**config.mk**
```make
export PLATFORM = asap7
export DESIGN_NAME = ab_frame_tx
export DESIGN_NICKNAME = d
export VERILOG_FILES = /design/src/rtl/ab_link_pkg.sv /design/src/rtl/ab_ack_timer.sv /design/src/rtl/ab_frame_tx.sv
export SDC_FILE = /design/constraint.sdc
export NUM_CORES = 1
export LEC_CHECK = 0
export BUFFER_PORTS_ARGS = -buffer_cell BUFx2_ASAP7_75t_R
export CAP_MARGIN = 40
export CORE_ASPECT_RATIO = 1.25
export CORE_MARGIN = 1
export CORE_UTILIZATION = 30
export CORNER = TC
export DETAILED_ROUTE_END_ITERATION = 8
export PLACE_DENSITY = 0.53
export SETUP_SLACK_MARGIN = 50.0
export SLEW_MARGIN = 20
export SYNTH_ARGS = -nofsm -noshare
export SYNTH_HDL_FRONTEND = slang
export SYNTH_SLANG_ARGS = --single-unit
```
**constraint.sdc**
```tcl
# times in ps, capacitances in fF
create_clock -name clk -period 360 [get_ports clk]
set_input_delay 36 -clock clk [delete_from_list [all_inputs] [get_ports clk]]
set_output_delay 36 -clock clk [all_outputs]
set_load 0.5 [all_outputs]
```
**src/rtl/ab_link_pkg.sv**
```systemverilog
`default_nettype none
// ============================================================================
// Module      : ab_link_pkg
// Description : Shared definitions for the two-wire (a,b) symbol link.
// Revision    : 1.0 - initial release
// ============================================================================
package ab_link_pkg;

    typedef enum logic [2:0] {
        IDLE   = 3'd0,
        START  = 3'd1,
        DATA   = 3'd2,
        PARITY = 3'd3,
        WAIT   = 3'd4,
        DONE   = 3'd5,
        FAIL   = 3'd6
    } state_t;

    localparam logic [1:0] SYM_IDLE  = 2'b00;
    localparam logic [1:0] SYM_START = 2'b11;

    // Parity symbol carries the even-parity bit on a and its complement on b.
    function automatic logic [1:0] parity_sym(input logic p);
        return {p, ~p};
    endfunction

endpackage
`default_nettype wire

```
**src/rtl/ab_ack_timer.sv**
```systemverilog
`default_nettype none
// ============================================================================
// Module      : ab_ack_timer
// Description : Loadable saturating up-counter with clear and terminal flag.
// Revision    : 1.0 - initial release
// ============================================================================
module ab_ack_timer #(
    parameter int LIMIT = 8,
    parameter int CW    = 3
) (
    input  logic          clk,
    input  logic          rst_b,
    input  logic          clr,
    input  logic          ld,
    input  logic [CW-1:0] ld_val,
    input  logic          en,
    output logic          tc
);

    logic [CW-1:0] r_count;

    always_ff @(posedge clk or negedge rst_b) begin
        if (!rst_b) begin
            r_count <= '0;
        end else if (clr) begin
            r_count <= '0;
        end else if (ld) begin
            r_count <= ld_val;
        end else if (en && !tc) begin
            r_count <= r_count + 1'b1;
        end
    end

    assign tc = (r_count == CW'(LIMIT - 1));

endmodule
`default_nettype wire

```
**src/rtl/ab_frame_tx.sv**
```systemverilog
`default_nettype none
// ============================================================================
// Module      : ab_frame_tx
// Description : Serialises a W-bit word into framed (a,b) symbols and
//               retransmits on nack or ack timeout up to MAX_RETRY times.
// Revision    : 1.0 - initial release
// ============================================================================
module ab_frame_tx
    import ab_link_pkg::*;
#(
    parameter int W           = 8,
    parameter int MAX_RETRY   = 2,
    parameter int ACK_TIMEOUT = 8
) (
    input  logic         clk,
    input  logic         rst_b,
    input  logic         start,
    input  logic [W-1:0] data,
    input  logic         m,
    input  logic         n,
    output logic         a,
    output logic         b,
    output logic         busy,
    output logic         done,
    output logic         err
);

    localparam int IW = (W > 2) ? $clog2(W / 2) : 1;
    localparam int RW = (MAX_RETRY > 0) ? $clog2(MAX_RETRY + 1) : 1;
    localparam int TW = (ACK_TIMEOUT > 1) ? $clog2(ACK_TIMEOUT) : 1;

    localparam logic [IW-1:0] c_last_idx  = IW'(W / 2 - 1);
    localparam logic [RW-1:0] c_max_retry = RW'(MAX_RETRY);

    state_t        r_state, w_state_nx;
    logic [IW-1:0] r_idx, w_idx_nx;
    logic [RW-1:0] r_retry, w_retry_nx;
    logic [W-1:0]  r_word, w_word_nx;
    logic [W-1:0]  w_shifted;
    logic [1:0]    w_sym_nx;
    logic          w_retry_chk;
    logic          w_t_clr, w_t_ld, w_t_en, w_t_tc;
    logic          r_a, r_b, r_busy, r_done, r_err;

    ab_ack_timer #(
        .LIMIT (ACK_TIMEOUT),
        .CW    (TW)
    ) u_ack_timer (
        .clk    (clk),
        .rst_b  (rst_b),
        .clr    (w_t_clr),
        .ld     (w_t_ld),
        .ld_val ('0),
        .en     (w_t_en),
        .tc     (w_t_tc)
    );

    always_comb begin
        w_state_nx  = r_state;
        w_idx_nx    = r_idx;
        w_retry_nx  = r_retry;
        w_word_nx   = r_word;
        w_retry_chk = 1'b0;
        w_t_en      = 1'b0;
        case (r_state)
            IDLE: begin
                if (start) begin
                    w_word_nx  = data;
                    w_retry_nx = '0;
                    w_state_nx = START;
                end
            end
            START: begin
                w_idx_nx   = '0;
                w_state_nx = DATA;
            end
            DATA: begin
                if (r_idx == c_last_idx) begin
                    w_state_nx = PARITY;
                end else begin
                    w_idx_nx = r_idx + 1'b1;
                end
            end
            PARITY: w_state_nx = WAIT;
            WAIT: begin
                if (m) begin
                    w_state_nx = DONE;
                end else if (n || w_t_tc) begin
                    w_retry_chk = 1'b1;
                end else begin
                    w_t_en = 1'b1;
                end
            end
            DONE:    w_state_nx = IDLE;
            FAIL:    w_state_nx = IDLE;
            default: w_state_nx = IDLE;
        endcase
        // Nack and timeout share one decision: resend the whole frame or give up.
        if (w_retry_chk) begin
            if (r_retry < c_max_retry) begin
                w_retry_nx = r_retry + 1'b1;
                w_state_nx = START;
            end else begin
                w_state_nx = FAIL;
            end
        end
    end

    assign w_t_clr = (w_state_nx == START) && (r_state != START);
    assign w_t_ld  = (w_state_nx == WAIT) && (r_state != WAIT);

    // Outputs are decoded from the next state so they line up with the state register.
    assign w_shifted = w_word_nx << {w_idx_nx, 1'b0};

    always_comb begin
        w_sym_nx = SYM_IDLE;
        case (w_state_nx)
            START:   w_sym_nx = SYM_START;
            DATA:    w_sym_nx = w_shifted[W-1 -: 2];
            PARITY:  w_sym_nx = parity_sym(^w_word_nx);
            default: w_sym_nx = SYM_IDLE;
        endcase
    end

    always_ff @(posedge clk or negedge rst_b) begin
        if (!rst_b) begin
            r_state <= IDLE;
            r_idx   <= '0;
            r_retry <= '0;
            r_word  <= '0;
            r_a     <= 1'b0;
            r_b     <= 1'b0;
            r_busy  <= 1'b0;
            r_done  <= 1'b0;
            r_err   <= 1'b0;
        end else begin
            r_state <= w_state_nx;
            r_idx   <= w_idx_nx;
            r_retry <= w_retry_nx;
            r_word  <= w_word_nx;
            r_a     <= w_sym_nx[1];
            r_b     <= w_sym_nx[0];
            r_busy  <= (w_state_nx != IDLE);
            r_done  <= (w_state_nx == DONE);
            r_err   <= (w_state_nx == FAIL);
        end
    end

    assign a    = r_a;
    assign b    = r_b;
    assign busy = r_busy;
    assign done = r_done;
    assign err  = r_err;

endmodule
`default_nettype wire

```
======== Yosys cells after proc, flatten, opt, wreduce, memory -nomap -nowiden ========
Index checks and enable logic that the tools add are counted.
storage, ports and cells
  register bits ........................... 23
  input bits .............................. 13
  output and inout bits ................... 5
  word-level logic and storage cells ...... 63
cells by class
  add/subtract/negate cells ............... 3
  magnitude comparators ................... 1
  equal/unequal tests ..................... 14
  shift-type cells ........................ 1
  mux-type cells .......................... 24
  bitwise operators ....................... 1
  reductions and logical operators ........ 9
operators by type and width
  cell                   number
  $mux W3                8
  $mux W8                2
  $eq A3 B3 Y1 const B   5
  $pmux W3 S5            1
  $eq A3 B2 Y1 const B   4
  $mux W2                5
  $reduce_xor A8 Y1      1
  $shl A8 B3 Y8          1
  $eq A3 B1 Y1 const B   2
  $mux W1                6
  $pmux W2 S3            1
  $reduce_bool A3 Y1     2
  $add A2 B1 Y2 const B  2
  $pmux W2 S2            1
  $add A3 B1 Y3 const B  1
  $logic_and A1 B1 Y1    3
  $logic_not A3 Y1       1
  $ne A3 B1 Y1 const B   1
  $ne A3 B3 Y1 const B   1
  $eq A2 B2 Y1 const B   1
  $lt A2 B2 Y1 const B   1
  $logic_not A1 Y1       1
  $logic_or A1 B1 Y1     1
  $not A1 Y1             1

======== Logic depth before layout (Yosys ltp) ========
Gate-level depths: netlist of run 1.
  word-level depth ........................ 10
  depth in mapped cells ................... 9
  depth with buffers taken out ............ 6

======== Hierarchy ========
A second synthesis of run 1 with hierarchy kept.
second synthesis, totals
  cell total of the unflattened synthesis .. 170
  area total of the unflattened synthesis .. 23.080 um2
modules (own cells, without submodules)
  module        instances  cells an instance  area an instance (um2)  sequential area each (um2)
  ab_frame_tx   1          143                19.873                  7.582
  ab_ack_timer  1          27                 3.208                   1.137

======== Worst setup path before layout of run 1 ========
Ideal clock, no wire load.
  kind .................................... reg-to-reg
  start ................................... register r_state[2]
  end ..................................... register u_ack_timer.r_count[1]
  setup time .............................. 18.7 ps
  arrival time ............................ 260.2 ps
  required time ........................... 341.3 ps
  path slack .............................. 81.1 ps
  cell stages (with the launch flop) ...... 6
  buffers on the path ..................... 1
  period minus slack after synthesis ...... 278.9 ps
  cell sequence ........................... DFFASRHQNx1 BUFx2 OR3x1 OR4x1 XOR2x2 AND2x2
between the ends
  longest elaborated chain between the ends .. 7
  elaborated cells on any way between the ends .. 22
  classes of those cells .................. eq/ne (8); mux (9); reduce/logical (5)
RTL lines
  what                                           RTL line            source
  from (decl)                                    ab_frame_tx.sv:35   state_t r_state, w_state_nx;
  from (signal assigned)                         ab_frame_tx.sv:137  r_state <= w_state_nx;
  $eq A3 B3 Y1 (tied with other cells)           ab_frame_tx.sv:65   case (r_state)
  $pmux W3 S5 / $mux W1 (equally long branches)  ab_frame_tx.sv:65
  $mux W3                                        ab_frame_tx.sv:99   if (w_retry_chk) begin
  $eq A3 B3 Y1                                   ab_frame_tx.sv:110  assign w_t_ld = (w_state_nx == WAIT) && (r_state != WAIT);
  $logic_and A1 B1 Y1                            ab_frame_tx.sv:110
  $mux W3                                        ab_ack_timer.sv:27  end else if (ld) begin
  $mux W3                                        ab_ack_timer.sv:25  end else if (clr) begin
  to (signal assigned)                           ab_ack_timer.sv:28  r_count <= ld_val;
  to (signal assigned)                           ab_ack_timer.sv:30  r_count <= r_count + 1'b1;
  to (decl)                                      ab_ack_timer.sv:20  logic [CW-1:0] r_count;
Parallel ways exist; a longest one is shown, timed or not.
A chain may end at the register's enable or synchronous reset.

======== Worst setup path after layout of run 1 ========
  start ................................... register r_state[0]
  end ..................................... register r_a, in the netlist a
between the ends
  longest elaborated chain between the ends .. 5
  elaborated cells on any way between the ends .. 19
  classes of those cells .................. eq/ne (7); shift (1); mux (9); reduce/logical (2)
RTL lines
  what                                                 RTL line            source
  $eq A3 B3 Y1 (tied with other cells)                 ab_frame_tx.sv:65
  $pmux W3 S5 / $mux W1 (equally long branches)        ab_frame_tx.sv:65
  $mux W3                                              ab_frame_tx.sv:99
  $eq A3 B2 Y1 / $eq A3 B1 Y1 (equally long branches)  ab_frame_tx.sv:117  case (w_state_nx)
  $pmux W2 S3 (*)                                      ab_frame_tx.sv:117
  named net w_sym_nx[1]                                ab_frame_tx.sv:40   logic [1:0] w_sym_nx;
  to (signal assigned)                                 ab_frame_tx.sv:141  r_a <= w_sym_nx[1];
  to (decl)                                            ab_frame_tx.sv:43   logic r_a, r_b, r_busy, r_done, r_err;
The timed path passes the listed nets; every way through them passes the cells marked *.

==> results.json, run 1 <==
{
  "outcome": "complete, no violations",
  "start_util": 0.311,
  "grt_pass1_vias": 1300,
  "num-nets-final": 203,
  "setup_viol_count_final": 0,
  "rows": 34,
  "hold_viol": 0,
  "ys.flop_type": "DFFASRHQNx1",
  "ff2ff_setup_slack_ps": 62,
  "cp.arrival_ps": 344,
  "synth_area_sq_um": 21.4,
  "clock_sinks": 23,
  "power_density_mw_per_mm2": 17300,
  "cts_inserted_buffers": 3,
  "min_period_over_period": 0.828,
  "area_delta_synth_final_pct": 19.2,
  "io_pins": 18,
  "finalMaxSlewViolations": 0,
  "core_sq_um": 68.9,
  "synth_warnings": 1,
  "min_path_type": "in -> reg",
  "wl_m2_um": 129,
  "post-route-drc-count": 0,
  "start_kind": "flop",
  "cts_root_buf": "BUFx2",
  "num_antenna_cells": 0,
  "nFillCells": 360,
  "synth_cell_types": 27,
  "wl_m4_um": 20,
  "synth_cells": 146,
  "die-area_sq_um": 110,
  "clk_pin_slew_ps": 37,
  "vias": 1348,
  "fmax_mhz": 3350,
  "cts_tree": "done",
  "finalCriticalPeriod_ps": 298,
  "end_kind": "flop",
  "fp.dieH_um": 11.5,
  "skew_ps": 3.97,
  "m3WireLength_um": 163,
  "slew_headroom": 0.687,
  "synthArstFlopShare": 1.00,
  "path_common_cell": "NAND2x1",
  "worst-setup-path-type": "reg -> reg",
  "avgViaCountPerCell": 5.25,
  "tightest_slew_ps": 100,
  "wire_per_inst_um": 1.28,
  "layout-drive-gt1-share": 0.370,
  "dp_hpwl_um": 260,
  "path_cells": "NAND2x1 > OR3x1 > BUFx4f > NAND2x1 > AND4x1 > NOR3x1 > OR4x1",
  "crit_slowest_cell": "DFFASRHQNx1",
  "clk_latency_ps": 48,
  "top_layer": "M5",
  "layout_common_cells": "23 x DFFASRHQNx1, 23 x TIEHIx1, 22 x BUFx2",
  "dr.first_iter.drc_count": 14,
  "worstPathMaxFanout": 25,
  "p_leak_uw": 0.0160,
  "ctsHtreeMaxLevel": 1,
  "post-route-util": 0.371,
  "chipWidth_um": 9.56,
  "grt_use_total": 0.0400,
  "critical_path_required_ps": 406,
  "ys_seq_area_frac": 0.407,
  "gp_congestion": 0.488,
  "firstDrtPassIters": 2,
  "wl_um": 330,
  "critPathMaxStageDelay_ps": 82,
  "grt_max_degree": 26,
  "ir_drop_v": 0.00233,
  "max_cap_violations": 0,
  "rsz0062_at_grt": "no",
  "synth_seq_cells": 23,
  "port_buffers": 17,
  "cts_buffer_depth": 2,
  "grt_pass1_wl_um": 570,
  "fin_setup_tns_ps": 0,
  "overflow": 0,
  "final_antenna_net_count": 0,
  "avgSynthCellArea_sq_um": 0.147
}
## worst max-delay path: cells and delay by family, from the launching register on
kind	cells	cell delay, ps
simple gates	6	175
flops	1	82
buf+inv	1	35
## cells by family (layout without fill, tap and decap cells)
| family | Yosys count | after routing | share of synthesized area |
|---|---|---|---|
| AOI/OAI and AO/OA | 35 | 35 | 0.189 |
| xor gates and xnor gates | 14 | 14 | 0.105 |
| buffers and inverters | 25 | 46 | 0.0829 |
| DFF | 23 | 23 | 0.407 |
| other | 1 | 23 | 0.00204 |
| and+or+nand+nor | 48 | 48 | 0.215 |
## cell type report
class | count | area (sq um) | share of cell area
Clock buffer | 4 | 0.292 | 0.0114
Inverter | 18 | 0.787 | 0.0308
Multi-Input combinational cell | 97 | 10.9 | 0.427
Sequential cell | 23 | 8.72 | 0.341
Tap cell | 68 | 1.98 | 0.0776
Tie cell | 23 | 1.01 | 0.0394
Timing Repair Buffer | 24 | 1.87 | 0.0730
## registers in the layout, indices dropped and copies added, names as in the netlist
name,count
r_retry,2
done,1
r_state,3
err,1
r_idx,2
busy,1
u_ack_timer.r_count,3
r_word,8
a,1
b,1
## metrics by stage
step                      hold slack, ps  setup slack, ps  instance area, sq um  cells  power, uW
after global routing                1.12             51.3                  25.6    257        461
after CTS                           2.23             56.7                  25.5    257        443
after detailed placement            56.1             53.4                  24.9    249        404
after floorplan                     14.8             81.1                  22.4    168        394
after global placement              55.7             57.5                  24.9    249        405
final                               4.21             61.9                  25.6    257        441
## synth_stat cells, drive strengths merged, types with 4 or more instances
cell type,n,area share
AND2,5,0.020
BUF,7,0.046
DFFASRHQN,23,0.41
INV,18,0.037
NAND2,14,0.057
NOR2,7,0.029
NOR3,4,0.030
OA21,14,0.067
OA211,6,0.033
OR3,6,0.024
XNOR2,8,0.060
XOR2,6,0.045
## where the power goes
part | internal (uW) | total [uW] | switching (uW)
Sequential | 110 | 134 | 24.2
Clock | 11.4 | 33.7 | 22.4
Combinational | 145 | 273 | 128
Total | 267 | 441 | 174
## final timing paths
path / to / from / depth (start not counted)
worst max register to register: a / r_state[0] / 7
min in group asynchronous: u_ack_timer.r_count[0] / rst_b / 2
worst max-delay path: a / r_state[0] / 7
worst min register to register: r_word[5] / r_word[5] / 1
max in group asynchronous: r_word[2] / rst_b / 2
worst min-delay path: done / m / 2
## metal layers
layer / global-route usage / vias to the layer above
M6: 0 / 0
M3: 0.0786 / 47
M4: 0.00956 / 17
M7: 0 / -
M2: 0.0872 / 734
M5: 0.0204 / 0
M1: - / 550
## repair_timing
item / CTS / global route
hold buffers: 1 / 0
gates resized for setup: 0 / 1
endpoints found under the hold margin: 23 / 0
setup endpoints to repair: 1 / 2
setup buffers: 3 / 0
(Power assumes the default switching activity.)
==> inputs of run 2 (changes only) <==
==> constraint.sdc (replaced) <==
# times in ps, capacitances in fF
create_clock -name clk -period 280 [get_ports clk]
set_input_delay 28 -clock clk [delete_from_list [all_inputs] [get_ports clk]]
set_output_delay 28 -clock clk [all_outputs]
set_load 0.5 [all_outputs]
==> run 2 against run 1 <==
Compared with the run above:
- critical path depth unchanged
- highest routed layer unchanged
- flip-flop and latch count unchanged
- clock power is 29% higher
- clock skew increased by 0.12 ps
- non-clock buffer count up 30
- sequential share of layout area is 3.9 points lower
- power increased by 45%
==> results.json, run 2 (same netlist as run 1, synthesis figures left out) <==
{
  "outcome": "complete, no violations",
  "layout_common_cells": "30 x BUFx2, 23 x DFFASRHQNx1, 23 x TIEHIx1",
  "tightest_slew_ps": 104,
  "wire_per_inst_um": 1.27,
  "max_cap_violations": 0,
  "post-route-drc-count": 0,
  "timing.rr.start": "r_state[0]",
  "p_total_uw": 642,
  "p_sw_frac": 0.389,
  "worstRegToRegCells": 7,
  "critical_path_required_ps": 326,
  "p_sw_uw": 249,
  "start_util": 0.311,
  "final_antenna_net_count": 0,
  "grt_max_degree": 24,
  "path_cells": "BUFx6f > AND2x4 > AO22x1 > AO22x2 > OA211x2 > OA21x2 > OR4x1",
  "power_frac_seq": 0.263,
  "cts_inserted_buffers": 3,
  "critPathMaxStageDelay_ps": 74,
  "io_pins": 18,
  "rsz0062_at_grt": "yes",
  "slew_headroom": 0.674,
  "placedCellCount": 265,
  "ctsHtreeMaxLevel": 1,
  "combPwrFrac": 0.669,
  "gp_congestion": 0.503,
  "clock_sinks": 23,
  "rows": 34,
  "clk_pin_slew_ps": 39,
  "avgViaCountPerCell": 5.08,
  "cts_root_buf": "BUFx2",
  "vias": 1458,
  "wl_um": 365,
  "mostFrequentLayoutCell": "BUFx2",
  "nFillCells": 365,
  "min_period_over_period": 0.991,
  "fp.dieH_um": 11.5,
  "grt_use_total": 0.0427,
  "area_delta_synth_final_pct": 34.5,
  "final_cells": 287,
  "crit_slowest_cell": "DFFASRHQNx1",
  "ir_drop_v": 0.00380,
  "layout-drive-gt1-share": 0.484,
  "fmax_mhz": 3600,
  "num_antenna_cells": 0,
  "cts_buffer_depth": 2,
  "chipWidth_um": 9.56,
  "overflow": 0,
  "cp.arrival_ps": 323,
  "p_int_uw": 392,
  "power_density_mw_per_mm2": 22200,
  "dr.first_iter.drc_count": 7,
  "clockPowerShare": 0.068,
  "skew_ps": 4.09,
  "start_kind": "flop",
  "dp_hpwl_um": 281,
  "grt_pass1_vias": 1422,
  "cts_tree": "done",
  "port_buffers": 17,
  "p_leak_uw": 0.0213,
  "num-nets-final": 233,
  "clk_latency_ps": 48,
  "die-area_sq_um": 110,
  "largest_reg_flops": 8,
  "r2r_end": "a",
  "grt_pass1_wl_um": 609,
  "hold_viol": 0,
  "end_kind": "flop",
  "worstPathMaxFanout": 6,
  "top_register": "r_word",
  "fin_setup_tns_ps": 0,
  "setup_viol_count_final": 0,
  "worst-setup-path-type": "reg -> reg",
  "core_sq_um": 68.9,
  "firstDrtPassIters": 2,
  "finalMaxSlewViolations": 0,
  "reg_top3": "r_word: 8 flops, r_state: 3 flops, u_ack_timer.r_count: 3 flops",
  "ff2ff_setup_slack_ps": 3,
  "min_path_type": "in -> async",
  "finalCriticalPeriod_ps": 277
}
-- run 2: cell types whose count changed in the layout (fill, tap and decap cells not counted), sizes merged --
cell | before | now
BUF | 28 | 58
-- run 2: final cells by class --
cell class	instances	area (sq um)	area share
tap	68	1.98	0.0687
sequential	23	8.72	0.302
tie	23	1.01	0.0349
timing repair buffer	54	4.72	0.164
inverter	18	0.802	0.0278
clock buffer	4	0.292	0.0101
multi-input combinational	97	11.3	0.393
-- run 2: repair_timing --
item | 4_1_cts | 5_1_grt
hold buffers | 9 | 0
setup endpoints to repair | 8 | 10
resized for setup | 3 | 8
endpoints found under the hold margin | 31 | 0
setup buffers | 6 | 3
pin swaps | 7 | 6
-- run 2: worst max-delay path by stage --
| stage | slack (ps) | end | start |
|---|---|---|---|
| 6_report | 3 | a | r_state[0] |
| 5_1_grt | -2 | b | r_state[0] |
| 4_1_cts | 5 | a | r_state[0] |
| 3_5_place_dp | 7 | b | r_state[0] |
| 3_3_place_gp | 4 | b | r_state[2] |
| 2_1_floorplan | 8 | a | r_state[0] |
-- run 2: routing by layer --
layer / GRT usage / vias up / part of all wire / wire (um)
M1: - / 609 / - / -
M2: 0.0941 / 805 / 0.42 / 154
M3: 0.0866 / 32 / 0.50 / 183
M4: 0.0107 / 12 / 0.044 / 16
M5: 0.0163 / 0 / 0.027 / 10
M6: 0 / 0 / 0 / 0
M7: 0 / - / 0 / 0
-- run 2: through the flow --
stage               area (sq um)  setup slack, ps  hold slack [ps]   util
global route                28.9            -1.83             1.07  0.419
finish                      28.9             2.56             1.20  0.419
detailed placement          26.6             7.09             48.4  0.386
global placement            26.6             4.32             48.0  0.386
floorplan                   22.5             7.59             6.84      -
CTS                         28.1             4.78           0.0406  0.408
-- run 2: power groups by stage --
stage,clock network (uW),logic [uW],registers (uW)
after detailed placement,0,396,172
final,43.6,429,169
after global routing,47.7,451,171
after CTS,45.7,408,168
after floorplan,0,336,173
after global placement,0,397,172
-- run 2: critical path: cells and delay by family (launching register included) --
| kind | cells | cell delay, ps |
|---|---|---|
| AOI/OAI and AO/OA | 4 | 117 |
| and+or+nand+nor | 2 | 56 |
| DFF | 1 | 74 |
| buffers and inverters | 1 | 28 |
